File: src/rtl/f8_mem_responder.sv
// F8 memory-side ROMC responder: PC0/PC1/DC0 address registers, windowed bus reads/writes.
// Optional DC1 register and ROMC 1D swap when F8_DC1_EN is defined.
module f8_mem_responder #(
  parameter logic [15:0] ADDR_BASE = 16'h0000,
  parameter logic [15:0] ADDR_MASK = 16'hF800
) (
  input  logic        clk,
  input  logic        rst,
  input  logic [4:0]  romc,
  input  logic        romc_vld,
  input  logic        write,
  input  logic [7:0]  db_in,
  output logic [7:0]  db_out,
  output logic        db_t,
  output logic [15:0] mem_addr,
  output logic        mem_rd,
  output logic        mem_we,
  output logic [7:0]  mem_wdata,
  input  logic [7:0]  mem_rdata,
  input  logic        mem_ack,
  output logic        err
);

  typedef enum logic [1:0] {
    S_IDLE,
    S_DECODE,
    S_RDWAIT,
    S_DRIVE
  } state_t;

  state_t      r_state;
  logic [4:0]  r_romc;
  logic [15:0] r_pc0;
  logic [15:0] r_pc1;
  logic [15:0] r_dc0;
`ifdef F8_DC1_EN
  logic [15:0] r_dc1;
`endif
  logic [7:0]  r_db_out;
  logic        r_db_t;
  logic [15:0] r_mem_addr;
  logic        r_mem_rd;
  logic        r_mem_we;
  logic [7:0]  r_mem_wdata;
  logic        r_err;

  logic        w_memrd;
  logic        w_reg_hit;
  logic [7:0]  w_reg_val;
  logic [15:0] w_rd_addr;
  logic [15:0] w_sx;

  function automatic logic f_in_win(input logic [15:0] a);
    return (a & ADDR_MASK) == ADDR_BASE;
  endfunction

  assign w_rd_addr = (r_romc == 5'h02) ? r_dc0 : r_pc0;
  assign w_sx      = {{8{db_in[7]}}, db_in};

  always_comb begin
    w_memrd = 1'b0;
    case (r_romc)
      5'h00, 5'h01, 5'h02, 5'h03,
      5'h0C, 5'h0E, 5'h11: w_memrd = 1'b1;
      default:             w_memrd = 1'b0;
    endcase
  end

  always_comb begin
    w_reg_hit = 1'b1;
    w_reg_val = 8'hFF;
    case (r_romc)
      5'h06:   w_reg_val = r_dc0[15:8];
      5'h07:   w_reg_val = r_pc1[15:8];
      5'h09:   w_reg_val = r_dc0[7:0];
      5'h0B:   w_reg_val = r_pc1[7:0];
      5'h1E:   w_reg_val = r_pc0[7:0];
      5'h1F:   w_reg_val = r_pc0[15:8];
      default: w_reg_hit = 1'b0;
    endcase
  end

  always_ff @(posedge clk) begin
    if (rst) begin
      r_state     <= S_IDLE;
      r_romc      <= 5'h00;
      r_pc0       <= 16'h0000;
      r_pc1       <= 16'h0000;
      r_dc0       <= 16'h0000;
`ifdef F8_DC1_EN
      r_dc1       <= 16'h0000;
`endif
      r_db_out    <= 8'hFF;
      r_db_t      <= 1'b1;
      r_mem_addr  <= 16'h0000;
      r_mem_rd    <= 1'b0;
      r_mem_we    <= 1'b0;
      r_mem_wdata <= 8'h00;
      r_err       <= 1'b0;
    end else begin
      r_mem_rd <= 1'b0;
      r_mem_we <= 1'b0;
      if (write && r_state != S_IDLE) begin
        // End of machine cycle: commit the latched code's update
        r_db_t  <= 1'b1;
        r_state <= S_IDLE;
        if (r_state == S_RDWAIT) r_err <= 1'b1;
        case (r_romc)
          5'h00, 5'h03: r_pc0 <= r_pc0 + 16'h0001;
          5'h01: r_pc0 <= r_pc0 + w_sx;
          5'h02: r_dc0 <= r_dc0 + 16'h0001;
          5'h04: r_pc0 <= r_pc1;
          5'h05: begin
            if (f_in_win(r_dc0)) begin
              r_mem_we    <= 1'b1;
              r_mem_addr  <= r_dc0;
              r_mem_wdata <= db_in;
            end
            r_dc0 <= r_dc0 + 16'h0001;
          end
          5'h08: begin
            r_pc1 <= r_pc0;
            r_pc0 <= {db_in, db_in};
          end
          5'h0A: r_dc0 <= r_dc0 + w_sx;
          5'h0C: r_pc0[7:0] <= db_in;
          5'h0D: r_pc1 <= r_pc0 + 16'h0001;
          5'h0E: r_dc0[7:0] <= db_in;
          5'h11: r_dc0[15:8] <= db_in;
          5'h12: begin
            r_pc1       <= r_pc0;
            r_pc0[7:0]  <= db_in;
          end
          5'h14: r_pc0[15:8] <= db_in;
          5'h15: r_pc1[15:8] <= db_in;
          5'h16: r_dc0[15:8] <= db_in;
          5'h17: r_pc0[7:0] <= db_in;
          5'h18: r_pc1[7:0] <= db_in;
          5'h19: r_dc0[7:0] <= db_in;
`ifdef F8_DC1_EN
          5'h1D: begin
            r_dc0 <= r_dc1;
            r_dc1 <= r_dc0;
          end
`endif
          default: ;
        endcase
      end else if (romc_vld &&
                   (r_state == S_DECODE || r_state == S_RDWAIT)) begin
        r_err  <= 1'b1;
        r_db_t <= 1'b1;
      end else begin
        case (r_state)
          S_DECODE: begin
            r_state <= S_DRIVE;
            if (w_memrd) begin
              r_mem_rd   <= 1'b1;
              r_mem_addr <= w_rd_addr;
              if (f_in_win(w_rd_addr)) r_state <= S_RDWAIT;
            end else if (w_reg_hit) begin
              r_db_out <= w_reg_val;
              r_db_t   <= 1'b0;
            end
          end
          S_RDWAIT: begin
            if (mem_ack) begin
              r_db_out <= mem_rdata;
              r_db_t   <= 1'b0;
              r_state  <= S_DRIVE;
            end
          end
          default: ;
        endcase
      end
      // A new code is accepted after any same-edge update
      if (romc_vld) begin
        r_romc  <= romc;
        r_state <= S_DECODE;
        r_db_t  <= 1'b1;
      end
    end
  end

  assign db_out    = r_db_out;
  assign db_t      = r_db_t;
  assign mem_addr  = r_mem_addr;
  assign mem_rd    = r_mem_rd;
  assign mem_we    = r_mem_we;
  assign mem_wdata = r_mem_wdata;
  assign err       = r_err;

endmodule

File: config.mk
export PLATFORM = ihp-sg13g2
export DESIGN_NAME = f8_mem_responder
export DESIGN_NICKNAME = d
export VERILOG_FILES = /design/src/rtl/f8_mem_responder.sv
export SDC_FILE = /design/constraint.sdc
export NUM_CORES = 1
export LEC_CHECK = 0
export CORE_UTILIZATION = 45
export CTS_CLUSTER_DIAMETER = 60
export DETAILED_ROUTE_END_ITERATION = 12
export DONT_BUFFER_PORTS = 1
export GPL_TIMING_DRIVEN = 0
export PLACE_DENSITY = 0.65
export SLEW_MARGIN = 25
export SYNTH_ARGS = -nofsm -noshare
export SYNTH_HDL_FRONTEND = slang
export SYNTH_SLANG_ARGS = --single-unit
File: constraint.sdc
create_clock -name clk -period 1.6 [get_ports clk]
set_clock_uncertainty 0.2 [all_clocks]
set_input_delay 0.08 -clock clk [delete_from_list [all_inputs] [get_ports clk]]
set_output_delay 0.08 -clock clk [all_outputs]
set_load 0.01 [all_outputs]
# Word-level counts from Yosys, hierarchy flattened
# Index checks and enable logic that the tools add are counted.
# W data, S select, Z words.
[totals] register_bits=91 inputBits=26 output_inout_bits=36 word_cells=139
[classes] add_sub_neg=4 n_eq_ne=35 muxes=36 bitwise=4 n_reduce_logical=44
[ops] op="$mux W16" count=7
[ops] op="$pmux W8 S3" count=4
[ops] op="$pmux W8 S4" count=2
[ops] op="$eq A5 B5 Y1 const B" count=10
[ops] op="$pmux W8 S6" count=1
[ops] op="$eq A5 B4 Y1 const B" count=7
[ops] op="$add A16 B1 Y16 const B" count=2
[ops] op="$add A16 B16 Y16" count=2
[ops] op="$logic_not A16 Y1" count=2
[ops] op="$mux W8" count=3
[ops] op="$eq A5 B3 Y1 const B" count=4
[ops] op="$pmux W8 S2" count=1
[ops] op="$mux W1" count=15
[ops] op="$reduce_and A2 Y1" count=7
[ops] op="$reduce_bool A3 Y1" count=4
[ops] op="$reduce_bool A4 Y1" count=3
[ops] op="$reduce_or A2 Y1" count=6
[ops] op="$reduce_or A4 Y1" count=3
[ops] op="$eq A5 B2 Y1 const B" count=2
[ops] op="$reduce_bool A2 Y1" count=5
[ops] op="$reduce_and A3 Y1" count=3
[ops] op="$ne A2 B2 Y1 const B" count=4
[ops] op="$reduce_or A7 Y1" count=1
[ops] op="$ne A2 B1 Y1 const B" count=3
[ops] op="other kinds (17)" count=22

# Longest topological paths before layout
# Gate-level depths: netlist of the first run.
[depth] word_depth=9 depth_mapped=12 ltp_nobuf=8

# Least setup slack after synthesis of the first run
# Ideal clock, no wire load.
[synth_timing] path_type="reg2reg" startpoint="register r_pc0[1]" endpoint="register r_pc0[11]" setup_time_ns=0.130 arrival_time_ns=1.370 required_time_ns=1.270 setup_slack_ns=-0.100 path_stages_with_launch=12 path_buffers=3 synth_period_minus_slack_ns=1.700 path_cell_list="dfrbpq_1 buf_8 a22oi_1 nor4_1 nor2b_2 a21oi_2 buf_8 o21ai_1 buf_4 a221oi_1 mux2_1 nor3_1"
[synth_via] elab_chain_len=2 word_cells_on_any_way=3 classes_between="2 x add/sub; 1 x mux"
[synth_lines] element="from (decl)" line="33" text="logic [15:0] r_pc0;"
[synth_lines] element="from (signal assigned)" line="109" text="5'h00, 5'h03: r_pc0 <= r_pc0 + 16'h0001;"
[synth_lines] element="from (signal assigned)" line="110" text="5'h01: r_pc0 <= r_pc0 + w_sx;"
[synth_lines] element="from (signal assigned)" line="112" text="5'h04: r_pc0 <= r_pc1;"
[synth_lines] element="$add A16 B1 Y16 or $add A16 B16 Y16 (tied branches)" line="109, 110"
[synth_lines] element="$pmux W8 S4 *" line="108" text="case (r_romc)"
# Mark *: on every way between the ends. The rest lies on a longest branch, timed or not.
# A chain may end at the register's enable or synchronous reset.

# Final worst setup path of the first run
[layout_timing] startpoint="register r_pc0[9]" endpoint="register r_pc0[11]"
# Same word-level chain as after synthesis.

==> results of run 1 <==
-- layout make-up --
cell class	count	area, µm²
tie	91	660
clock buffer	26	815
timing repair buffer	381	5040
inverter	34	238
fill	1443	9690
sequential	91	4490
clock inverter	5	27.2
multi-input combinational	881	9540
buffer	113	1650
-- worst max-delay path, stage by stage, from the launching register on --
cell	delay, ns
dfrbpq_1	0.19
buf_2	0.13
buf_8	0.11
nand3_1	0.17
nor4_2	0.17
and2_2	0.18
xnor2_1	0.09
o21ai_1	0.22
buf_1	0.13
o21ai_1	0.11
nor3_2	0.13
-- cells in the final DEF, fill, tap and decap left out, types with 14 or more instances in the layout --
master and instances:
nor2_1 90, o21ai_1 119, buf_4 26, and2_1 14, tiehi 91, a21oi_2 52, buf_2 69, nor3_1 23
or2_1 14, nand3_1 22, buf_16 52, nor2b_1 17, a22oi_1 55, buf_8 73, nor4_2 22, dlygate4sd3_1 26
buf_1 273, a21oi_1 54, dfrbpq_2 18, inv_1 32, nand4_1 29, a221oi_1 35, nand2b_1 20, nand2_2 34
nand2_1 80, xnor2_1 32, mux2_1 19, nor2_2 44, dfrbpq_1 73
-- cells by family (layout without fill, tap and decap cells) --
group / Yosys count / after routing / share of synthesized area (%)
simple gates: 493 / 493 / 29.9
xor+xnor: 41 / 41 / 4.02
mux: 20 / 20 / 2.45
other cells: 1 / 91 / 0.0491
buf+inv: 176 / 559 / 11.0
compound gates: 327 / 327 / 22.4
flops: 91 / 91 / 30.1
-- what timing repair did --
| action | in CTS | in global routing |
|---|---|---|
| hold buffers | 27 | 0 |
| hold endpoints to repair | 29 | 0 |
| cloned | 0 | 0 |
| endpoints found under the setup margin | 84 | 86 |
| setup buffers | 232 | 101 |
| gates resized for setup | 386 | 163 |
| pin swaps | 152 | 137 |
-- report_power, final --
part | switching (W) | internal [W]
clock network | 0.000796 | 0.00157
logic | 0.000758 | 0.000628
registers | 0.0000402 | 0.00314
total | 0.00159 | 0.00534
-- stage by stage --
step / utilization [%] / instance area [µm²]
after global placement: 48.2 / 15500
after global routing: 69.9 / 22500
final: 69.9 / 22500
after floorplan: - / 15500
after detailed placement: 50.3 / 16200
after CTS: 66.4 / 21300
-- worst paths after layout --
path,to,startpoint
worst max register to register,r_pc0[11],r_pc0[9]
worst min register to register,err,err
worst max-delay path,r_pc0[11],r_pc0[9]
worst min-delay path,r_romc[3],romc_vld
-- flip-flops by register name (all words and copies together), names as in the netlist --
| signal | cells |
|---|---|
| err | 1 |
| mem_addr | 16 |
| r_pc1 | 16 |
| db_out | 8 |
| r_pc0 | 16 |
| r_state | 2 |
| r_romc | 5 |
| mem_rd | 1 |
| mem_wdata | 8 |
| db_t | 1 |
| r_dc0 | 16 |
| mem_we | 1 |
-- metal layers --
layer,vias to the layer above,global-route usage [%],wire (µm)
Metal1,4957,-,-
Metal2,5214,34.8,22800
Metal3,1319,22.2,23200
Metal4,94,3.60,10500
Metal5,-,0,676
==> flow_metrics.env, run 1 <==
export IMPL_status="finished with violations"
export IMPL_violations="fanout limit, setup timing"
export IMPL_finalWeightedCongestion=0.555
export IMPL_taps=0
export IMPL_vdd_drop_max_uv=5080
export IMPL_postSynthAreaPerCell_um2=12.9
export IMPL_final_layout_size_suffix_gt1_share_pct=26.8
export IMPL_synth_seq_cells=91
export IMPL_via_count=11600
export IMPL_arrival_ns=1.95
export IMPL_syn_inst=1149
export IMPL_grt_pass1_wl_mm=77.5
export IMPL_synth_area_um2=14800
export IMPL_ys_flop_type="dfrbpq_1"
export IMPL_drv_fanout=1
export IMPL_die_width_um=216
export IMPL_ios=62
export IMPL_htree_levels=4
export IMPL_grt_max_degree=17
export IMPL_hold_class="input port to flop"
export IMPL_diodes=0
export IMPL_p_total_w=0.00693
export IMPL_crit_fanout=8
export IMPL_grt_overflow_total=0
export IMPL_routedWlPerCell_um=35.3
export IMPL_ys_warn_count=1
export IMPL_seq_area_frac_synth_pct=30.1
export IMPL_cts_root_buf="buf_8"
export IMPL_slew_headroom_pct=84.5
export IMPL_placed_cells=1332
export IMPL_worst_slew_pin_slew_ns=0.388
export IMPL_routed_via_density=7.14
export IMPL_grt_usage_pct=14.7
export IMPL_synth_most_common_cell="nor2_1"
export IMPL_whs_ns=0.0415
export IMPL_yosysUniqueCellTypes=37
export IMPL_cts_tree="done"
export IMPL_max_freq_mhz=505
export IMPL_wl_mm=57.2
export IMPL_worst_setup_path_type="flop to flop"
export IMPL_instances_no_fill=1622
export IMPL_start_util_pct=46.0
export IMPL_yosysTopAreaCellShare_pct=30.1
export IMPL_core_rowCount=47
export IMPL_worstPathRequired_ns=1.57
export IMPL_setup_viol=74
export IMPL_cts_path_max_buffers=2
export IMPL_grt_pass1_vias=10100
export IMPL_drtIter0Drc=1660
export IMPL_clk_latency_ns=0.31
export IMPL_reg2reg_slack_ns=-0.38
export IMPL_hpwl_mm=36.2
export IMPL_setup_tns_ns=-15.37
export IMPL_report_final_hold_viol_count=0
export IMPL_rsz0062_at_grt="yes"
export IMPL_cts_sinks=91
export IMPL_antenna_found_initial=0
export IMPL_worstSetupStartpointType="flop"
export IMPL_setup_ws_ns=-0.382
export IMPL_synth_area_leader_cell="dfrbpq_1"
export IMPL_final_max_slew_viol_count=0
export IMPL_synthTopCellsByArea="dfrbpq_1 30%, o21ai_1 7.3%, a21oi_1 6.3%"
export IMPL_end_kind="flop"
export IMPL_antenna_left=0
export IMPL_power_per_cell_area_nw_per_um2=309
export IMPL_worstRegToRegCells=10
export IMPL_period_needed_ns=1.98
export IMPL_whs_path_depth=3
export IMPL_leakage_nw=824
export IMPL_detailedRoute_firstPassIterationCount=5
export IMPL_nets=1636
export IMPL_drcViolationCount=0
export IMPL_syn2layout_area_growth_pct=51.8
export IMPL_die_y_um=216
export IMPL_dieArea_um2=46800
export IMPL_dp_slack_ns=-0.786
export IMPL_synth_commonest_cells="127 x nor2_1, 119 x o21ai_1, 113 x nand2_1"
export IMPL_fin_crit_sh_pct=124
export IMPL_cap_violations=0
export IMPL_io_buffers=0
export IMPL_clk_pin_slew_ns=0.03
export IMPL_cts_buffers=17
export IMPL_core_area_um2=32100
Power figures use the tool's default switching activity.
==> run 2: changes to the inputs <==
--- a/config.mk
+++ b/config.mk
@@ -10,6 +10,7 @@
 export DETAILED_ROUTE_END_ITERATION = 12
 export DONT_BUFFER_PORTS = 1
 export GPL_TIMING_DRIVEN = 0
+export HOLD_SLACK_MARGIN = 0.1
 export PLACE_DENSITY = 0.65
 export SLEW_MARGIN = 25
 export SYNTH_ARGS = -nofsm -noshare
==> run 2 against run 1 <==
- the run still ends with fanout limit, setup timing unresolved
- maximum frequency increased by 1.1%
- die area unchanged
- core utilization increased by 1.0 points
- sequential cell count unchanged
- worst hold slack improved by 0.077 ns
- global-route usage increased by 0.13 points
- sequential power about the same
- total power increased by 1.1%
- first-iteration DRC count decreased by 14%
- critical path type unchanged
- critical endpoint unchanged
- largest cell class unchanged
==> flow_metrics.env, run 2 (synthesized netlist as in run 1, its figures left out) <==
export IMPL_grt_max_degree=17
export IMPL_slew_headroom_pct=83.4
export IMPL_clk_latency_ns=0.31
export IMPL_drtIter0Drc=1429
export IMPL_die_y_um=216
export IMPL_worst_setup_path_type="flop to flop"
export IMPL_violations="fanout limit, setup timing"
export IMPL_drcViolationCount=0
export IMPL_core_area_um2=32100
export IMPL_cts_root_buf="buf_8"
export IMPL_dieArea_um2=46800
export IMPL_worstSetupStartpointType="flop"
export IMPL_busiest_layer="Metal2"
export IMPL_crit_fanout=5
export IMPL_core_rowCount=47
export IMPL_routed_via_density=7.21
export IMPL_grt_usage_pct=14.8
export IMPL_grt_pass1_vias=10200
export IMPL_wl_mm=58.3
export IMPL_metal2_usage_pct=35.4
export IMPL_seq_area_um2=4490
export IMPL_clk_pin_slew_ns=0.03
export IMPL_report_final_hold_viol_count=0
export IMPL_final_cell_mix="259 x buf_1, 119 x o21ai_1, 91 x nor2_1, 91 x tiehi, 84 x buf_8"
export IMPL_worstPathRequired_ns=1.58
export IMPL_worst_slew_pin_slew_ns=0.416
export IMPL_finalWeightedCongestion=0.555
export IMPL_grt_pass1_wl_mm=78.1
export IMPL_final_layout_size_suffix_gt1_share_pct=27.1
export IMPL_htree_levels=4
export IMPL_use_metal3_pct=22.0
export IMPL_grt_overflow_total=0
export IMPL_hold_class="input port to flop"
export IMPL_cap_violations=0
export IMPL_period_needed_ns=1.96
export IMPL_hpwl_mm=36.2
export IMPL_cts_buffers=17
export IMPL_antenna_left=0
export IMPL_syn2layout_area_growth_pct=53.9
export IMPL_use_metal4_pct=3.80
export IMPL_instances_no_fill=1624
export IMPL_taps=0
export IMPL_vdd_drop_max_uv=8970
export IMPL_io_buffers=0
export IMPL_fillers=1389
export IMPL_start_util_pct=46.0
export IMPL_leakage_nw=820
export IMPL_final_common_cell="buf_1"
export IMPL_via_count=11700
export IMPL_placed_cells=1332
export IMPL_cts_tree="done"
export IMPL_die_width_um=216
export IMPL_ios=62
export IMPL_end_kind="flop"
export IMPL_cts_sinks=91
export IMPL_fin_crit_sh_pct=123
export IMPL_diodes=0
export IMPL_power_per_cell_area_nw_per_um2=308
export IMPL_dp_slack_ns=-0.786
export IMPL_setup_ws_ns=-0.361
export IMPL_multi_input_area_um2=9530
export IMPL_drv_fanout=1
export IMPL_final_max_slew_viol_count=0
export IMPL_rsz0062_at_grt="yes"
export IMPL_max_freq_mhz=510
export IMPL_routedWlPerCell_um=35.9
export IMPL_cts_path_max_buffers=2
export IMPL_nets=1638
export IMPL_arrival_ns=1.94
export IMPL_whs_ns=0.118
export IMPL_reg2reg_slack_ns=-0.36
export IMPL_status="finished with violations"
export IMPL_detailedRoute_firstPassIterationCount=5
export IMPL_antenna_found_initial=0
export IMPL_setup_viol=74
## run 2: timing repair
action                                 CTS  global route
resized for setup                      386           186
endpoints found under the hold margin   35             0
pin swaps                              152           128
hold buffers                            32             0
setup buffers                          232           101
setup endpoints to repair               84            84
## run 2: layer usage
metal	part of all wire [%]	routed length, µm
Metal4	19	10900
Metal3	41	23700
Metal2	40	23200
Metal5	0.97	564
## run 2: power by group
group | switching [W] | internal (W) | total (W)
Combinational | 0.000777 | 0.000686 | 0.00146
Sequential | 0.0000430 | 0.00314 | 0.00318
Clock | 0.000794 | 0.00157 | 0.00237
Total | 0.00161 | 0.00540 | 0.00701
## run 2: layout make-up
cell class / instances / share of cell area (%)
Timing Repair Buffer: 385 / 23.4
Clock inverter: 5 / 0.119
Clock buffer: 26 / 3.58
Sequential cell: 91 / 19.7
Inverter: 34 / 0.988
Tie cell: 91 / 2.90
Multi-Input combinational cell: 881 / 41.8
Buffer: 111 / 7.49
## run 2: worst paths after layout
path / from / to / depth (start not counted)
worst max-delay path: r_romc[0] / r_pc0[11] / 13
worst min-delay path: rst / r_pc0[11] / 4
worst max register to register: r_romc[0] / r_pc0[11] / 13
worst min register to register: err / err / 2
## run 2: worst max-delay path, cell delays in order, from the launching register on
cell	delay [ns]
dfrbpq_1	0.20
buf_8	0.09
buf_16	0.07
buf_16	0.07
mux2_1	0.16
nor3_2	0.09
o21ai_1	0.11
buf_2	0.13
buf_8	0.09
a221oi_1	0.09
o21ai_1	0.14
buf_1	0.12
o21ai_1	0.19
nor3_2	0.09
## run 2: per-stage QoR
step / total power (W) / TNS, ns / instance area (µm²) / util [%]
global route: 0.00718 / -21.71 / 22800 / 70.9
global placement: 0.00398 / -14.95 / 15500 / 48.2
detailed placement: 0.00405 / -42.83 / 16200 / 50.3
CTS: 0.00678 / -12.60 / 21400 / 66.6
finish: 0.00701 / -16.97 / 22800 / 70.9
floorplan: 0.00376 / -0.0717 / 15500 / -
==> run 3: changes to the inputs <==
--- a/config.mk
+++ b/config.mk
@@ -12,6 +12,7 @@
 export GPL_TIMING_DRIVEN = 0
 export HOLD_SLACK_MARGIN = 0.1
 export PLACE_DENSITY = 0.65
+export RECOVER_POWER = 100
 export SLEW_MARGIN = 25
 export SYNTH_ARGS = -nofsm -noshare
 export SYNTH_HDL_FRONTEND = slang
==> run 3 against run 2 <==
- the flow still finishes with violations (fanout limit, setup timing)
- non-clock buffer count is the same
- sequential power is essentially flat
- worst hold slack worse by 0.0050 ns
- largest power group unchanged
- highest routed layer unchanged
==> flow_metrics.env, run 3 (synthesized netlist as in run 1, its figures left out) <==
export IMPL_metal2_length_mm=23.4
export IMPL_drcViolationCount=0
export IMPL_instances_no_fill=1624
export IMPL_routed_wl_metal4_mm=10.7
export IMPL_leakage_nw=820
export IMPL_drv_fanout=1
export IMPL_final_max_slew_viol_count=0
export IMPL_final_cell_mix="261 x buf_1, 119 x o21ai_1, 91 x nor2_1, 91 x tiehi, 84 x buf_8"
export IMPL_max_stage_delay_ns=0.20
export IMPL_worstPathCellList="buf_8 > buf_16 > buf_16 > mux2_1 > nor3_2 > o21ai_1 > buf_2 > buf_8 > a221oi_1 > o21ai_1 > buf_1 > o21ai_1 > nor3_2"
export IMPL_cts_buffers=17
export IMPL_cap_violations=0
export IMPL_htree_levels=4
export IMPL_die_width_um=216
export IMPL_grt_overflow_total=0
export IMPL_antenna_found_initial=0
export IMPL_core_area_um2=32100
export IMPL_placed_cells=1332
export IMPL_grt_max_degree=17
export IMPL_cts_tree="done"
export IMPL_die_y_um=216
export IMPL_slew_headroom_pct=83.4
export IMPL_drtIter0Drc=1520
export IMPL_detailedRoute_firstPassIterationCount=5
export IMPL_syn2layout_area_growth_pct=53.9
export IMPL_finalWeightedCongestion=0.555
export IMPL_grt_pass1_wl_mm=78.1
export IMPL_crit_cells=13
export IMPL_diodes=0
export IMPL_violations="fanout limit, setup timing"
export IMPL_end_kind="flop"
export IMPL_worstPathRequired_ns=1.58
export IMPL_crit_family="buffers and inverters"
export IMPL_worst_setup_path_type="flop to flop"
export IMPL_cts_path_max_buffers=2
export IMPL_crit_path_top_delay_cell="dfrbpq_1"
export IMPL_hold_class="input port to flop"
export IMPL_setup_tns_ns=-18.12
export IMPL_worstRegToRegCells=13
export IMPL_ios=62
export IMPL_whs_ns=0.113
export IMPL_final_common_cell="buf_1"
export IMPL_crit_buf_inv=6
export IMPL_vdd_drop_max_uv=8990
export IMPL_setup_ws_ns=-0.373
export IMPL_io_buffers=0
export IMPL_clk_pin_slew_ns=0.03
export IMPL_cts_root_buf="buf_8"
export IMPL_status="finished with violations"
export IMPL_final_layout_size_suffix_gt1_share_pct=26.9
export IMPL_taps=0
export IMPL_max_freq_mhz=507
export IMPL_setup_viol=85
export IMPL_worstSetupStartpointType="flop"
export IMPL_start_util_pct=46.0
export IMPL_core_rowCount=47
export IMPL_grt_usage_pct=14.8
export IMPL_routedWlPerCell_um=36.0
export IMPL_arrival_ns=1.95
export IMPL_power_per_cell_area_nw_per_um2=308
export IMPL_report_final_hold_viol_count=0
export IMPL_cpMostUsedCell="o21ai_1"
export IMPL_antenna_left=0
export IMPL_nets=1638
export IMPL_worst_slew_pin_slew_ns=0.416
export IMPL_dieArea_um2=46800
export IMPL_via_count=11700
export IMPL_reg2reg_slack_ns=-0.37
export IMPL_hpwl_mm=36.2
export IMPL_period_needed_ns=1.97
export IMPL_whs_path_depth=4
export IMPL_fin_crit_sh_pct=123
export IMPL_clk_latency_ns=0.31
export IMPL_grt_pass1_vias=10200
export IMPL_rsz0062_at_grt="yes"
export IMPL_wl_mm=58.4
export IMPL_routed_via_density=7.22
export IMPL_metal3_length_mm=23.8
export IMPL_crit_fanout=5
export IMPL_cts_sinks=91
-- run 3: worst paths after layout --
kind | startpoint | endpoint
setup / recovery | r_romc[0] | r_pc0[11]
hold / removal | rst | r_pc0[11]
setup reg to reg | r_romc[0] | r_pc0[11]
hold reg to reg | err | err
-- run 3: stage by stage --
stage / area (µm²) / util [%] / power [W] / worst slack, ns
finish: 22800 / 70.8 / 0.00701 / -0.373
global route: 22800 / 70.8 / 0.00718 / -0.451
CTS: 21400 / 66.6 / 0.00678 / -0.257
detailed placement: 16200 / 50.3 / 0.00405 / -0.786
global placement: 15500 / 48.2 / 0.00398 / -0.338
floorplan: 15500 / - / 0.00376 / -0.0478
-- run 3: per-layer routing --
layer | part of all wire (%) | up-vias | global-route usage (%)
Metal5 | 0.84 | - | 0
Metal3 | 41 | 1340 | 22.0
Metal4 | 18 | 75 | 3.80
Metal2 | 40 | 5348 | 35.4
Metal1 | - | 4963 | -
-- run 3: worst reg2reg max path: stages, from the launching register on --
cell      delay [ns]
dfrbpq_1        0.20
buf_8           0.10
buf_16          0.07
buf_16          0.07
mux2_1          0.17
nor3_2          0.09
o21ai_1         0.11
buf_2           0.13
buf_8           0.09
a221oi_1        0.09
o21ai_1         0.14
buf_1           0.12
o21ai_1         0.19
nor3_2          0.09
-- run 3: repair_timing --
action                     CTS  global route
gates resized for setup    386           186
setup buffers              232           101
setup endpoints to repair   84            84
hold buffers                32             0
pin swaps                  152           128
hold endpoints to repair    35             0
-- run 3: where the power goes --
group,switching (W),internal [W]
registers,0.0000429,0.00314
clock network,0.000797,0.00157
logic,0.000778,0.000686
-- run 3: final cells by class --
| cell class | instances | area (µm²) |
|---|---|---|
| clock inverters | 5 | 27.2 |
| clock buffers | 26 | 815 |
| inverters | 34 | 225 |
| plain buffers | 111 | 1710 |
| flip-flops and latches | 91 | 4490 |
| multi-input cells | 881 | 9520 |
| tie cells | 91 | 660 |
| repair buffers | 385 | 5330 |
| fillers | 1393 | 9380 |
